File: src/rtl/pong_score_keeper.sv
// Match controller for pong: BCD scores, IDLE/PLAY/PAUSE/OVER sequencing, and ball run-enable.
// Optional feature macro WIN_BY_TWO_EN: a win also needs a 2-point lead (99 always wins).
module pong_score_keeper #(
    parameter int WIN_SCORE    = 11,
    parameter int PAUSE_CYCLES = 25000000,
    parameter int START        = 103,
    parameter int RESTART      = 98
) (
    input  logic       i_CLK,
    input  logic       i_RST_N,
    input  logic [7:0] i_key_byte,
    input  logic       i_p1_scored,
    input  logic       i_p2_scored,
    output logic       o_ball_enable,
    output logic [3:0] o_p1_tens,
    output logic [3:0] o_p1_ones,
    output logic [3:0] o_p2_tens,
    output logic [3:0] o_p2_ones,
    output logic       o_game_over,
    output logic [1:0] o_winner,
    output logic [1:0] o_state
);

    localparam int CNT_W = (PAUSE_CYCLES > 1) ? $clog2(PAUSE_CYCLES) : 1;
    localparam logic [CNT_W-1:0] PAUSE_LOAD = CNT_W'(PAUSE_CYCLES - 1);
    localparam logic [CNT_W-1:0] CNT_ONE    = CNT_W'(1);
    localparam logic [6:0]       WIN_BIN    = 7'(WIN_SCORE);
    localparam logic [7:0]       KEY_START  = 8'(START);
    localparam logic [7:0]       KEY_RESTART = 8'(RESTART);

    typedef enum logic [1:0] {
        S_IDLE  = 2'b00,
        S_PLAY  = 2'b01,
        S_PAUSE = 2'b10,
        S_OVER  = 2'b11
    } state_t;

    state_t           state_q, state_d;
    logic [7:0]       p1_q, p1_d, p2_q, p2_d;
    logic [7:0]       p1_inc, p2_inc;
    logic [CNT_W-1:0] cnt_q, cnt_d;
    logic [1:0]       winner_q, winner_d;
    logic             ball_en_q, game_over_q;
    logic             p1_hist_p0, p2_hist_p0;
    logic             p1_evt, p2_evt;
    logic             p1_wins, p2_wins;
    logic             key_start, key_restart;

    // Scores are packed BCD {tens, ones}; increment carries 9->10 and sticks at 99.
    function automatic logic [7:0] bcd_inc_sat(input logic [7:0] v);
        if (v == 8'h99)
            return v;
        if (v[3:0] == 4'd9)
            return {v[7:4] + 4'd1, 4'd0};
        return {v[7:4], v[3:0] + 4'd1};
    endfunction

    function automatic logic [6:0] bcd_to_bin(input logic [7:0] v);
        return 7'(v[7:4]) * 7'd10 + 7'(v[3:0]);
    endfunction

`ifdef WIN_BY_TWO_EN
    function automatic logic is_win(input logic [7:0] mine, input logic [7:0] theirs);
        logic [6:0] m;
        logic [6:0] t;
        m = bcd_to_bin(mine);
        t = bcd_to_bin(theirs);
        return (m == 7'd99) || ((m >= WIN_BIN) && ({1'b0, m} >= ({1'b0, t} + 8'd2)));
    endfunction
`endif

    assign key_start   = (i_key_byte == KEY_START);
    assign key_restart = (i_key_byte == KEY_RESTART);
    assign p1_evt      = i_p1_scored & ~p1_hist_p0;
    assign p2_evt      = i_p2_scored & ~p2_hist_p0;
    assign p1_inc      = bcd_inc_sat(p1_q);
    assign p2_inc      = bcd_inc_sat(p2_q);

`ifdef WIN_BY_TWO_EN
    assign p1_wins = is_win(p1_inc, p2_q);
    assign p2_wins = is_win(p2_inc, p1_q);
`else
    assign p1_wins = (bcd_to_bin(p1_inc) >= WIN_BIN);
    assign p2_wins = (bcd_to_bin(p2_inc) >= WIN_BIN);
`endif

    always_comb begin
        state_d  = state_q;
        p1_d     = p1_q;
        p2_d     = p2_q;
        cnt_d    = cnt_q;
        winner_d = winner_q;
        if (key_restart) begin
            state_d  = S_IDLE;
            p1_d     = 8'h00;
            p2_d     = 8'h00;
            cnt_d    = '0;
            winner_d = 2'b00;
        end else begin
            case (state_q)
                S_IDLE: begin
                    if (key_start)
                        state_d = S_PLAY;
                end
                S_PLAY: begin
                    // Player 1 wins a tie on the same clock; player 2's edge is dropped.
                    if (p1_evt) begin
                        p1_d = p1_inc;
                        if (p1_wins) begin
                            state_d  = S_OVER;
                            winner_d = 2'b01;
                        end else begin
                            state_d = S_PAUSE;
                            cnt_d   = PAUSE_LOAD;
                        end
                    end else if (p2_evt) begin
                        p2_d = p2_inc;
                        if (p2_wins) begin
                            state_d  = S_OVER;
                            winner_d = 2'b10;
                        end else begin
                            state_d = S_PAUSE;
                            cnt_d   = PAUSE_LOAD;
                        end
                    end
                end
                S_PAUSE: begin
                    if (cnt_q == '0)
                        state_d = S_PLAY;
                    else
                        cnt_d = cnt_q - CNT_ONE;
                end
                S_OVER: begin
                    if (key_start) begin
                        state_d  = S_IDLE;
                        p1_d     = 8'h00;
                        p2_d     = 8'h00;
                        winner_d = 2'b00;
                    end
                end
                default: state_d = S_IDLE;
            endcase
        end
    end

    always_ff @(posedge i_CLK or negedge i_RST_N) begin
        if (!i_RST_N) begin
            state_q     <= S_IDLE;
            p1_q        <= 8'h00;
            p2_q        <= 8'h00;
            cnt_q       <= '0;
            winner_q    <= 2'b00;
            ball_en_q   <= 1'b0;
            game_over_q <= 1'b0;
            p1_hist_p0  <= 1'b0;
            p2_hist_p0  <= 1'b0;
        end else begin
            state_q     <= state_d;
            p1_q        <= p1_d;
            p2_q        <= p2_d;
            cnt_q       <= cnt_d;
            winner_q    <= winner_d;
            ball_en_q   <= (state_d == S_PLAY);
            game_over_q <= (state_d == S_OVER);
            p1_hist_p0  <= i_p1_scored;
            p2_hist_p0  <= i_p2_scored;
        end
    end

    assign o_ball_enable = ball_en_q;
    assign o_game_over   = game_over_q;
    assign o_winner      = winner_q;
    assign o_state       = state_q;
    assign o_p1_tens     = p1_q[7:4];
    assign o_p1_ones     = p1_q[3:0];
    assign o_p2_tens     = p2_q[7:4];
    assign o_p2_ones     = p2_q[3:0];

endmodule

File: config.mk
export PLATFORM = ihp-sg13g2
export DESIGN_NAME = pong_score_keeper
export DESIGN_NICKNAME = d
export VERILOG_FILES = /design/src/rtl/pong_score_keeper.sv
export SDC_FILE = /design/constraint.sdc
export NUM_CORES = 1
export LEC_CHECK = 0
export BUFFER_PORTS_ARGS = -buffer_cell sg13g2_buf_2
export CAP_MARGIN = 20
export CORE_ASPECT_RATIO = 1.1
export CORE_MARGIN = 20
export CORE_UTILIZATION = 48
export DETAILED_ROUTE_END_ITERATION = 10
export PLACE_DENSITY = 0.67
export SYNTH_ARGS = -nofsm -noshare
export SYNTH_HDL_FRONTEND = slang
export SYNTH_SLANG_ARGS = --single-unit
File: constraint.sdc
create_clock -name i_CLK -period 2.7 [get_ports i_CLK]
set_clock_uncertainty 0.1 [all_clocks]
set_input_delay 0.135 -clock i_CLK [delete_from_list [all_inputs] [get_ports i_CLK]]
set_output_delay 0.135 -clock i_CLK [all_outputs]
set_load 0.01 [all_outputs]
Word level (Yosys, flattened, before mapping)
Cells that the tools add are included.
- output and inout port bits: 22
- logic and storage cells: 98
- bits in registers: 49
- equal/unequal tests: 21
- bitwise operators: 4
- reductions and logical operators: 8
- multipliers: 2
- magnitude comparators: 2
- multiplexer cells: 45
- add/sub/neg operators: 7
- operators by type and width (cell ; count):
    25-bit two-way mux ; 6
    8-bit two-way mux ; 14
    25-bit one-hot mux with 2 select lines ; 1
    8-bit one-hot mux with 2 select lines ; 2
    25-bit logical NOT ; 1
    25-bit by 1-bit subtractor with 25-bit output, second input constant ; 1
    2-bit two-way mux ; 12
    4-bit inequality test, second input constant ; 5
    4-bit by 1-bit adder with 4-bit output, second input constant ; 4
    8-bit by 7-bit equality test with 1-bit output, second input constant ; 2
    8-bit equality test, second input constant ; 2
    3-bit inequality test, second input constant ; 5
    7-bit by 4-bit adder with 7-bit output ; 2
    7-bit by 4-bit >= comparator with 1-bit output, second input constant ; 2
    4-bit by 3-bit multiplier with 6-bit output, second input constant ; 2
    5-bit AND reduction ; 2
    4-bit equality test, second input constant ; 2
    1-bit two-way mux ; 8
    2-bit one-hot mux with 4 select lines ; 1
    2-bit equality test, second input constant ; 3
    3-bit nonzero test ; 2
    2-bit by 1-bit equality test with 1-bit output, second input constant ; 2
    2-bit one-hot mux with 2 select lines ; 1
    4-bit AND reduction ; 1
    4 further kinds ; 6

Logic depth before layout (Yosys ltp)
Gate-level depths: netlist (run 1).
- word-level depth: 14
- mapped depth: 15

Worst setup path after synthesis (run 1)
No wires, ideal clock.
- kind: register to register
- from: reg p2_q[7]
- to: reg cnt_q[16]
- data required time: 2479 ps
- stages on the path, launching flop included: 15
- clock period less this slack: 1978 ps
- setup slack: 722 ps
- buffers on the path: 5
- arrival: 1757 ps
- setup time: 121 ps
- cells stage by stage: dfrbpq_1 -> buf_2 -> nor2b_1 -> nand3_1 -> a221oi_1 -> buf_2 -> a221oi_1 -> or3_1 -> a221oi_1 -> or3_1 -> buf_1 -> and2_1 -> buf_8 -> buf_8 -> o21ai_1
- word-level cells in the longest chain between the ends: 9
- elaborated cells between the ends (all ways): 12
- those cells by class: add/sub (2); mul (1); order compare (1); eq/ne (2); mux (5); reduce/logical (1)
- ends and longest elaborated chain (what ; line ; source):
    start, declared ; 39 ; logic [7:0] p1_q, p1_d, p2_q, p2_d;
    start signal, assigned ; 160 ; p2_q <= p2_d;
    4-bit by 1-bit adder with 4-bit output / 8-bit two-way mux (equally long branches) ; 54, 51 ;
    8-bit two-way mux ; 53 ; if (v[3:0] == 4'd9)
    8-bit two-way mux ; 55 ; return {v[7:4], v[3:0] + 4'd1};
    8-bit two-way mux * ; 53 ;
    4-bit by 3-bit multiplier with 6-bit output ; 59 ; return 7'(v[7:4]) * 7'd10 + 7'(v[3:0]);
    7-bit by 4-bit adder with 7-bit output * ; 59 ;
    7-bit by 4-bit >= comparator with 1-bit output * ; 84 ; assign p2_wins = (bcd_to_bin(p2_inc) >= WIN_BIN);
    4-bit inequality test (no source line) * ; - ;
    5-bit AND reduction (no source line) * ; - ;
    end signal, assigned ; 161 ; cnt_q <= cnt_d;
    end, declared ; 41 ; logic [CNT_W-1:0] cnt_q, cnt_d;
Mark *: on every way between the ends. The rest lies on a longest branch, timed or not. The select of a mux whose other input is x is not followed.
A chain may end at the register's enable or synchronous reset.

Worst setup path in the final report (run 1)
- from: reg cnt_q[0]
- to: reg cnt_q[1]
- word-level cells in the longest chain between the ends: 4
- elaborated cells between the ends (all ways): 7
- those cells by class: add/sub (1); eq/ne (1); mux (3); reduce/logical (2)
- ends and longest elaborated chain (what ; line ; source):
    25-bit by 1-bit subtractor with 25-bit output ; 131 ; cnt_d = cnt_q - CNT_ONE;
    25-bit two-way mux ; 128 ; if (cnt_q == '0)
    25-bit one-hot mux with 2 select lines ; 100 ; case (state_q)
    25-bit two-way mux ; 93 ; if (key_restart) begin
Parallel ways exist; a longest one is shown, timed or not. The select of a mux whose other input is x is not followed.

==> results of run 1 <==
-- worst max-delay path by stage --
stage	endpoint	slack, ps	depth (start not counted)
floorplan	cnt_q[16]	720	14
global placement	cnt_q[20]	400	10
detailed placement	cnt_q[20]	360	10
CTS	cnt_q[1]	340	10
global route	cnt_q[1]	90	10
finish	cnt_q[1]	320	10
-- kinds of logic after synthesis --
kind of cell | count (synthesis)
AOI/OAI and AO/OA | 138
xor gates and xnor gates | 4
buffers and inverters | 71
DFF | 49
muxes | 7
and+or+nand+nor | 222
-- state kept, by name (all words and copies together) (netlist names), 2 cells and up --
register  flops
p2_q          8
p1_q          8
o_state       2
o_winner      2
cnt_q        25
-- cells in the final DEF (no fill, tap or decap), types with 3 or more instances in the layout --
cell / Yosys / layout
nor2_1: 39 / 39
nand2_1: 41 / 41
dfrbpq_1: 49 / 49
a221oi_1: 16 / 16
nand2b_1: 17 / 17
buf_2: 7 / 34
and3_1: 3 / 3
nand4_1: 9 / 9
nor2b_1: 11 / 11
inv_1: 29 / 36
a21oi_1: 49 / 49
or3_1: 11 / 11
and2_1: 15 / 15
nor3_1: 22 / 22
a21o_1: 7 / 7
a22oi_1: 9 / 9
buf_4: 1 / 9
nor4_1: 8 / 8
xnor2_1: 3 / 3
buf_1: 32 / 39
nand3_1: 31 / 31
o21ai_1: 56 / 56
nand3b_1: 3 / 3
mux2_1: 7 / 7
or2_1: 4 / 4
-- critical path, cell delays in order (launching register included) --
cell and delay, ps:
dfrbpq_1 240, nor3_2 160, nand4_1 310, nor3_2 170
nand4_1 230, nor4_2 250, a21oi_2 210, nor2_2 140
and2_1 140, buf_1 170, a221oi_1 120
-- area by class of cell --
class                           count  area [sq um]  share of cell area, %
Clock buffer                        9         130.6                  1.886
Multi-Input combinational cell    371          3576                  51.62
Timing Repair Buffer               75         624.2                  9.010
Clock inverter                      7         38.10                 0.5500
Sequential cell                    49          2400                  34.65
Inverter                           29         157.9                  2.279
-- power groups by stage --
stage / Combinational (mW) / Sequential (mW) / Clock (mW)
after detailed placement: 1.20 / 1.42 / 0
after global routing: 1.35 / 1.43 / 0.334
final: 1.21 / 1.41 / 0.301
after floorplan: 0.930 / 1.38 / 0
after global placement: 1.19 / 1.41 / 0
after CTS: 1.21 / 1.41 / 0.306
-- what timing repair did --
item / CTS / global route
setup buffers: 0 / 0
hold buffers: 2 / 0
endpoints found under the hold margin: 2 / 0
-- layer usage --
| layer | wire, um | GRT usage, % |
|---|---|---|
| Metal2 | 6987 | 19.21 |
| Metal3 | 5466 | 11.15 |
| Metal4 | 513 | 0.07429 |
| Metal5 | 5 | 0 |
-- through the flow --
stage                     total power, mW  cell area (sq um)  hold slack (ps)
after global placement              2.599               6726            135.8
after CTS                           2.923               6927            51.20
final                               2.920               6927            48.06
after global routing                3.120               6927            46.19
after detailed placement            2.624               6726            135.5
after floorplan                     2.310               6492            67.23
-- Yosys cell counts (4+ instances only) --
cell / instances
or3_1: 11
or2_1: 4
buf_2: 7
a22oi_1: 9
and2_1: 15
mux2_1: 7
nor3_1: 22
a21o_1: 7
nand4_1: 9
inv_1: 29
nor4_1: 8
nand3_1: 31
a221oi_1: 16
buf_1: 32
nor2b_1: 11
dfrbpq_1: 49
nand2_1: 41
o21ai_1: 56
nor2_1: 39
nand2b_1: 17
a21oi_1: 49
==> metrics, run 1 <==
status completed; Synth area leaders dfrbpq_1 (37%), o21ai_1 (7.8%), a21oi_1 (6.8%); Clk pin slew, worst setup/hold paths 50 ps; syn_nets 503; Vias 3577; vias in the first global route 3432; WL per Instance 24.02 um; Post-Layout Cell Count 540; Min-Delay Path Class input pin to asynchronous set/reset pin; routed wire length 12.97 mm; post-synthesis compound-gate area fraction 21.35%; max-fanout violation count 0; reg-to-reg startpoint cnt_q[0]; largest family of logic cells by synthesized area simple AND/OR/NAND/NOR gates; sw frac 36.34%; Cells after Synth 491; Core Box Area 12940 sq um; XOR/XNOR Fraction of Synth Area 0.8944%; Peak supply drop 5819 uV; final core utilization 53.55%; length of the first detailed-routing pass in iterations 4; r2r endpoint cnt_q[1]; Max Root-Sink Buffers 2; Die H 162.0 um; Synth Cell Area 6492 sq um; Clk pwr share 10.3%; final setup TNS 0 ps; Final GP Congestion 0.4786; fin worst setup slack 315.3 ps; number of synthesized register bits 49; input/output buffers 33; DP Worst Slack 356.0 ps; top cell type's share of synthesized area 36.98%; Crit Path Max Fanout 8; largest net degree at the start of global routing 9; Startpoint Class register; Main synth FF type dfrbpq_1; Final Hold Viols 0; # DRC 0; nets 547; antenna-violating nets left 0; RSZ-0062 raised after global routing no; post-synthesis sequential area ratio 36.98%; power share of the combinational group 41.4%; initial core utilization 50.18%; type of the worst setup path register to register; post-CTS sizing 0; # IOs 34; endpoint type of the worst setup path register; fin crit period 2385 ps; Die X 150.9 um; drt via density 6.624; Warnings, synthesis 1; Total GRT Usage 7.403%; Mean Syn Cell Area 13.22 sq um; crit path DAT 2390 ps; Leak Pwr 403.4 nW; sw power 1.061 mW; Diodes inserted 0; Root Buffer buf_4; total CTS buffers 9; share of layout cells above drive strength 1 9.259%; count of cell types in the netlist 33; Max Cap Viol 0; Simple-Gate Fraction of Synth Area 30.88%; multiplexer share of the synthesized area 1.957%; die area 24440 sq um; endpoints failing setup 0; DRT iter0 DRCs 263; Worst EP required 2710 ps; GR Overflow Total 0; Tapcells 0; setup slack, reg-to-reg 320 ps; initial antenna violation count 0; P&R area growth vs syn 6.708%; Int Power 1.859 mW; measured slew at the worst slew-check pin 410.0 ps; first-pass GRT wire length 21.19 mm; post-placement cell count 522; CTS tree done; Power Dens Cells 421.5 nW/um^2; H-tree levels 3; fmax 419.3 MHz; hpwl dp 10.08 mm; Max-slew headroom 83.65%; # fillers 761; FP Rows 31; part of the cycle the worst path needs 88.32%; r2r worst-path depth 10; post-synth top area cell dfrbpq_1; Final Max Tran Viols 0; sequential power share 48.3%; Worst setup startpoint cnt_q[0]; Clock Latency Late Sink 240 ps; clk sinks 49
No activity file was read; power rests on OpenSTA's default activity.
==> inputs of run 2 (changes only) <==
Settings changed: BUFFER_PORTS_ARGS -buffer_cell sg13g2_buf_2 to -buffer_cell sg13g2_buf_1.
==> run 2 against run 1 <==
  * Non-clock buffer count is 2 higher
  * Die area stayed put
  * Power is 0.30% lower
  * Register-to-register slack hardly changed
  * Critical path type unchanged
  * Largest power group unchanged
  * Highest routed layer is now Metal4
==> metrics, run 2 (synthesis gave the netlist of run 1 again) <==
Leak Pwr 398.0 nW; Worst EP required 2700 ps; crit path DAT 2380 ps; Final Hold Viols 0; length of the first detailed-routing pass in iterations 4; Largest regs cnt_q (25), p1_q (8), p2_q (8); FP Rows 31; max-fanout violation count 0; Final Max Tran Viols 0; CP most frequent cell a221oi_1; Top reg by flops cnt_q; initial core utilization 50.18%; Root Buffer buf_4; DP Worst Slack 393.7 ps; P&R area growth vs syn 6.037%; post-CTS sizing 0; CP max-delay cell a221oi_1; Core Box Area 12940 sq um; Max Root-Sink Buffers 2; fin worst setup slack 321.2 ps; first-pass GRT wire length 20.96 mm; measured slew at the worst slew-check pin 383.8 ps; Vias 3617; type of the worst setup path register to register; CTS tree done; fin crit period 2379 ps; Metal4 wire length 596 um; Startpoint Class register; Power Dens Cells 422.9 nW/um^2; reg-to-reg startpoint p2_q[7]; Area after DPL 6682 sq um; Final GP Congestion 0.4820; Peak supply drop 8970 uV; Die H 162.0 um; Clock Latency Late Sink 240 ps; H-tree levels 3; WL per Instance 23.85 um; final setup TNS 0 ps; largest net degree at the start of global routing 9; commonest non-fill, non-tap cell in the layout buf_1; flip-flop count of the largest register after layout 25; share of layout cells above drive strength 1 3.321%; input/output buffers 33; final instance area 6884 sq um; routed wire length 12.93 mm; nets 549; Diodes inserted 0; clk sinks 49; Total GRT Usage 7.337%; # DRC 0; GR Overflow Total 0; drt via density 6.673; Worst Setup EP cnt_q[1]; Worst setup startpoint p2_q[7]; RSZ-0062 raised after global routing no; r2r worst-path depth 11; Max Cap Viol 0; Min-Delay Path Class input pin to asynchronous set/reset pin; CP Cell Sequence nor2b_1 -> nand3_1 -> a221oi_1 -> buf_1 -> o21ai_1 -> a221oi_1 -> a221oi_1 -> or3_1 -> and2_1 -> buf_1 -> a221oi_1; die area 24440 sq um; final core utilization 53.21%; r2r endpoint cnt_q[1]; endpoint type of the worst setup path register; antenna-violating nets left 0; WL Metal3 5.653 mm; Crit Path Max Fanout 8; initial antenna violation count 0; overall power 2.911 mW; status completed; setup slack, reg-to-reg 320 ps; part of the cycle the worst path needs 88.11%; Tapcells 0; Metal2 wire length 6.677 mm; commonest cells after routing, fill and taps aside buf_1 (73), o21ai_1 (56), a21oi_1 (49), dfrbpq_1 (49), nand2_1 (41); Clk pin slew, worst setup/hold paths 60 ps; # IOs 34; Max-slew headroom 84.69%; endpoints failing setup 0; max incr delay on CP 310 ps; DRT iter0 DRCs 221; total CTS buffers 9; Die X 150.9 um; vias in the first global route 3449; fmax 420.4 MHz; hpwl dp 10.12 mm
[run 2: changes by cell type in the layout (fill, tap and decap cells not counted)]
cell | before | now
buf_1 | 39 | 73
buf_2 | 34 | 2
[run 2: worst min-delay path by stage]
stage                 from    endpoint  slack, ps  cells past startpoint
3_5_place_dp   i_p2_scored  p2_hist_p0        140                      1
4_1_cts            i_RST_N     p1_q[2]        140                      1
5_1_grt            i_RST_N     p1_q[2]        140                      1
6_report           i_RST_N     p1_q[2]        140                      1
2_1_floorplan  i_p1_scored  p1_hist_p0         70                      0
3_3_place_gp   i_p2_scored  p2_hist_p0        140                      1
[run 2: area by class of cell]
class / instances / area [sq um]
inverter: 29 / 157.9
clock buffer: 9 / 130.6
clock inverter: 7 / 38.10
timing repair buffer: 77 / 580.6
multi-input combinational: 371 / 3576
fill: 787 / 6053
sequential: 49 / 2400
[run 2: timing repair]
item | CTS | global route
hold buffers | 2 | 0
endpoints found under the hold margin | 2 | 0
setup buffers | 0 | 0
[run 2: per-stage QoR]
stage,hold WS [ps],std cells
finish,143.9,542
global route,142.8,542
CTS,144.6,542
detailed placement,140.8,524
global placement,136.9,524
floorplan,67.23,491
[run 2: layer usage]
metal / vias to the layer above / part of all wire, % / global-route usage [%]
Metal5: - / 0 / 0
Metal4: 0 / 4.6 / 0
Metal1: 1855 / - / -
Metal3: 120 / 44 / 11.28
Metal2: 1642 / 52 / 18.82
[run 2: power breakdown]
part           internal, mW  switching [mW]
Combinational         0.449           0.757
Sequential             1.26           0.140
Clock                 0.131           0.172
Total                  1.84            1.07
[run 2: critical path, delay by kind of cell (launching register included)]
kind,cells,cell delay [ps]
compound gates,5,830
buf+inv,2,350
flops,1,280
simple gates,4,680
==> inputs of run 3 (changes only) <==
Settings changed: REMOVE_ABC_BUFFERS set to 1, SETUP_SLACK_MARGIN set to 0.2.
==> run 3 against run 2 <==
  * Die area is the same
  * Via count rose by 1.7%
  * Hold slack got worse by 110 ps
  * Count of clock-buffer cells in the layout unchanged
  * Critical path type unchanged
  * Critical endpoint is now cnt_q[24]
==> metrics, run 3 (synthesis gave the netlist of run 1 again) <==
routed wire length 13.20 mm; largest net degree at the start of global routing 9; Metal4 wire length 681 um; final setup TNS 0 ps; first-pass GRT wire length 21.24 mm; share of layout cells above drive strength 1 3.480%; fin crit period 2283 ps; Largest regs cnt_q (25), p1_q (8), p2_q (8); WL per Instance 24.18 um; post-placement cell count 526; FP Rows 31; Worst EP required 2720 ps; overall power 2.924 mW; max-fanout violation count 0; hpwl dp 10.18 mm; Clk pin slew, worst setup/hold paths 60 ps; WL Metal3 5.500 mm; DRT iter0 DRCs 262; Post-Layout Cell Count 546; Min-Delay Path Class input pin to asynchronous set/reset pin; final core utilization 53.46%; Final Hold Viols 0; Clock Latency Late Sink 250 ps; Root Buffer buf_4; CTS tree done; die area 24440 sq um; Startpoint Class register; Die H 162.0 um; flip-flop count of the largest register after layout 25; measured slew at the worst slew-check pin 376.6 ps; Leak Pwr 400.1 nW; length of the first detailed-routing pass in iterations 4; # fillers 763; H-tree levels 3; type of the worst setup path register to register; Tapcells 0; Worst Setup EP cnt_q[24]; GR Overflow Total 0; part of the cycle the worst path needs 84.56%; input/output buffers 33; drt via density 6.734; hold_ws 29.12 ps; total CTS buffers 9; initial antenna violation count 0; Top reg by flops cnt_q; nets 553; Total GRT Usage 7.551%; commonest cells after routing, fill and taps aside buf_1 (77), o21ai_1 (56), a21oi_1 (49), dfrbpq_1 (49), nand2_1 (41); Core Box Area 12940 sq um; RSZ-0062 raised after global routing no; # DRC 0; Max-slew headroom 84.98%; Power Dens Cells 422.8 nW/um^2; endpoint type of the worst setup path register; Diodes inserted 0; setup slack, reg-to-reg 420 ps; r2r endpoint cnt_q[24]; Final GP Congestion 0.5046; initial core utilization 50.18%; Worst setup startpoint p2_q[3]; r2r worst-path depth 10; reg-to-reg startpoint p2_q[3]; Max Root-Sink Buffers 2; Max Cap Viol 0; P&R area growth vs syn 6.540%; Final Max Tran Viols 0; status completed; fmax 438.0 MHz; crit path DAT 2300 ps; antenna-violating nets left 0; commonest non-fill, non-tap cell in the layout buf_1; Crit Path Max Fanout 8; Vias 3677; # IOs 34; clk sinks 49; Peak supply drop 5690 uV; Die X 150.9 um; Metal2 wire length 7.019 mm; endpoints failing setup 0; vias in the first global route 3497
-- run 3: how the worst min path moves through the flow --
stage / from / endpoint / slack [ps]
after floorplan: i_p1_scored / p1_hist_p0 / 70
after global placement: i_p2_scored / p2_hist_p0 / 140
after detailed placement: i_p2_scored / p2_hist_p0 / 140
after CTS: i_RST_N / p1_q[5] / 30
after global routing: i_RST_N / p1_q[5] / 20
final: i_RST_N / p1_q[5] / 30
-- run 3: cell type report --
cell class                 count  area, sq um  share of cell area [%]
sequential                    49         2400                   34.71
timing repair buffer          81        609.6                   8.814
multi-input combinational    371         3580                   51.76
inverter                      29        157.9                   2.282
clock inverter                 7        38.10                  0.5509
clock buffer                   9        130.6                   1.889
-- run 3: what timing repair did --
action                     CTS  global route
resized for setup            0             2
setup buffers                0             2
hold endpoints to repair     2             0
setup endpoints to repair    0             9
hold buffers                 2             0
-- run 3: per-layer routing --
layer	up-vias	share of wire (%)	global-route usage, %
Metal4	0	5.2	0.2415
Metal1	1869	-	-
Metal5	-	0	0
Metal3	119	42	10.97
Metal2	1689	53	19.93
-- run 3: critical path: stages, from the launching register on --
cell and delay (ps):
dfrbpq_1 270, nor2b_1 290, nand3_1 160, a221oi_1 280, or3_1 160, a221oi_1 90
a221oi_1 170, or3_1 200, and2_1 160, buf_1 190, a21oi_1 100
-- run 3: through the flow --
step	setup WS (ps)	instance area (sq um)
after global placement	475.8	6693
final	416.9	6916
after CTS	390.4	6895
after global routing	222.4	6916
after floorplan	385.2	6134
after detailed placement	407.0	6693
-- run 3: power breakdown --
part           switching (mW)  internal [mW]
clock network           0.181          0.131
registers               0.132           1.26
logic                   0.761          0.458
total                    1.07           1.85
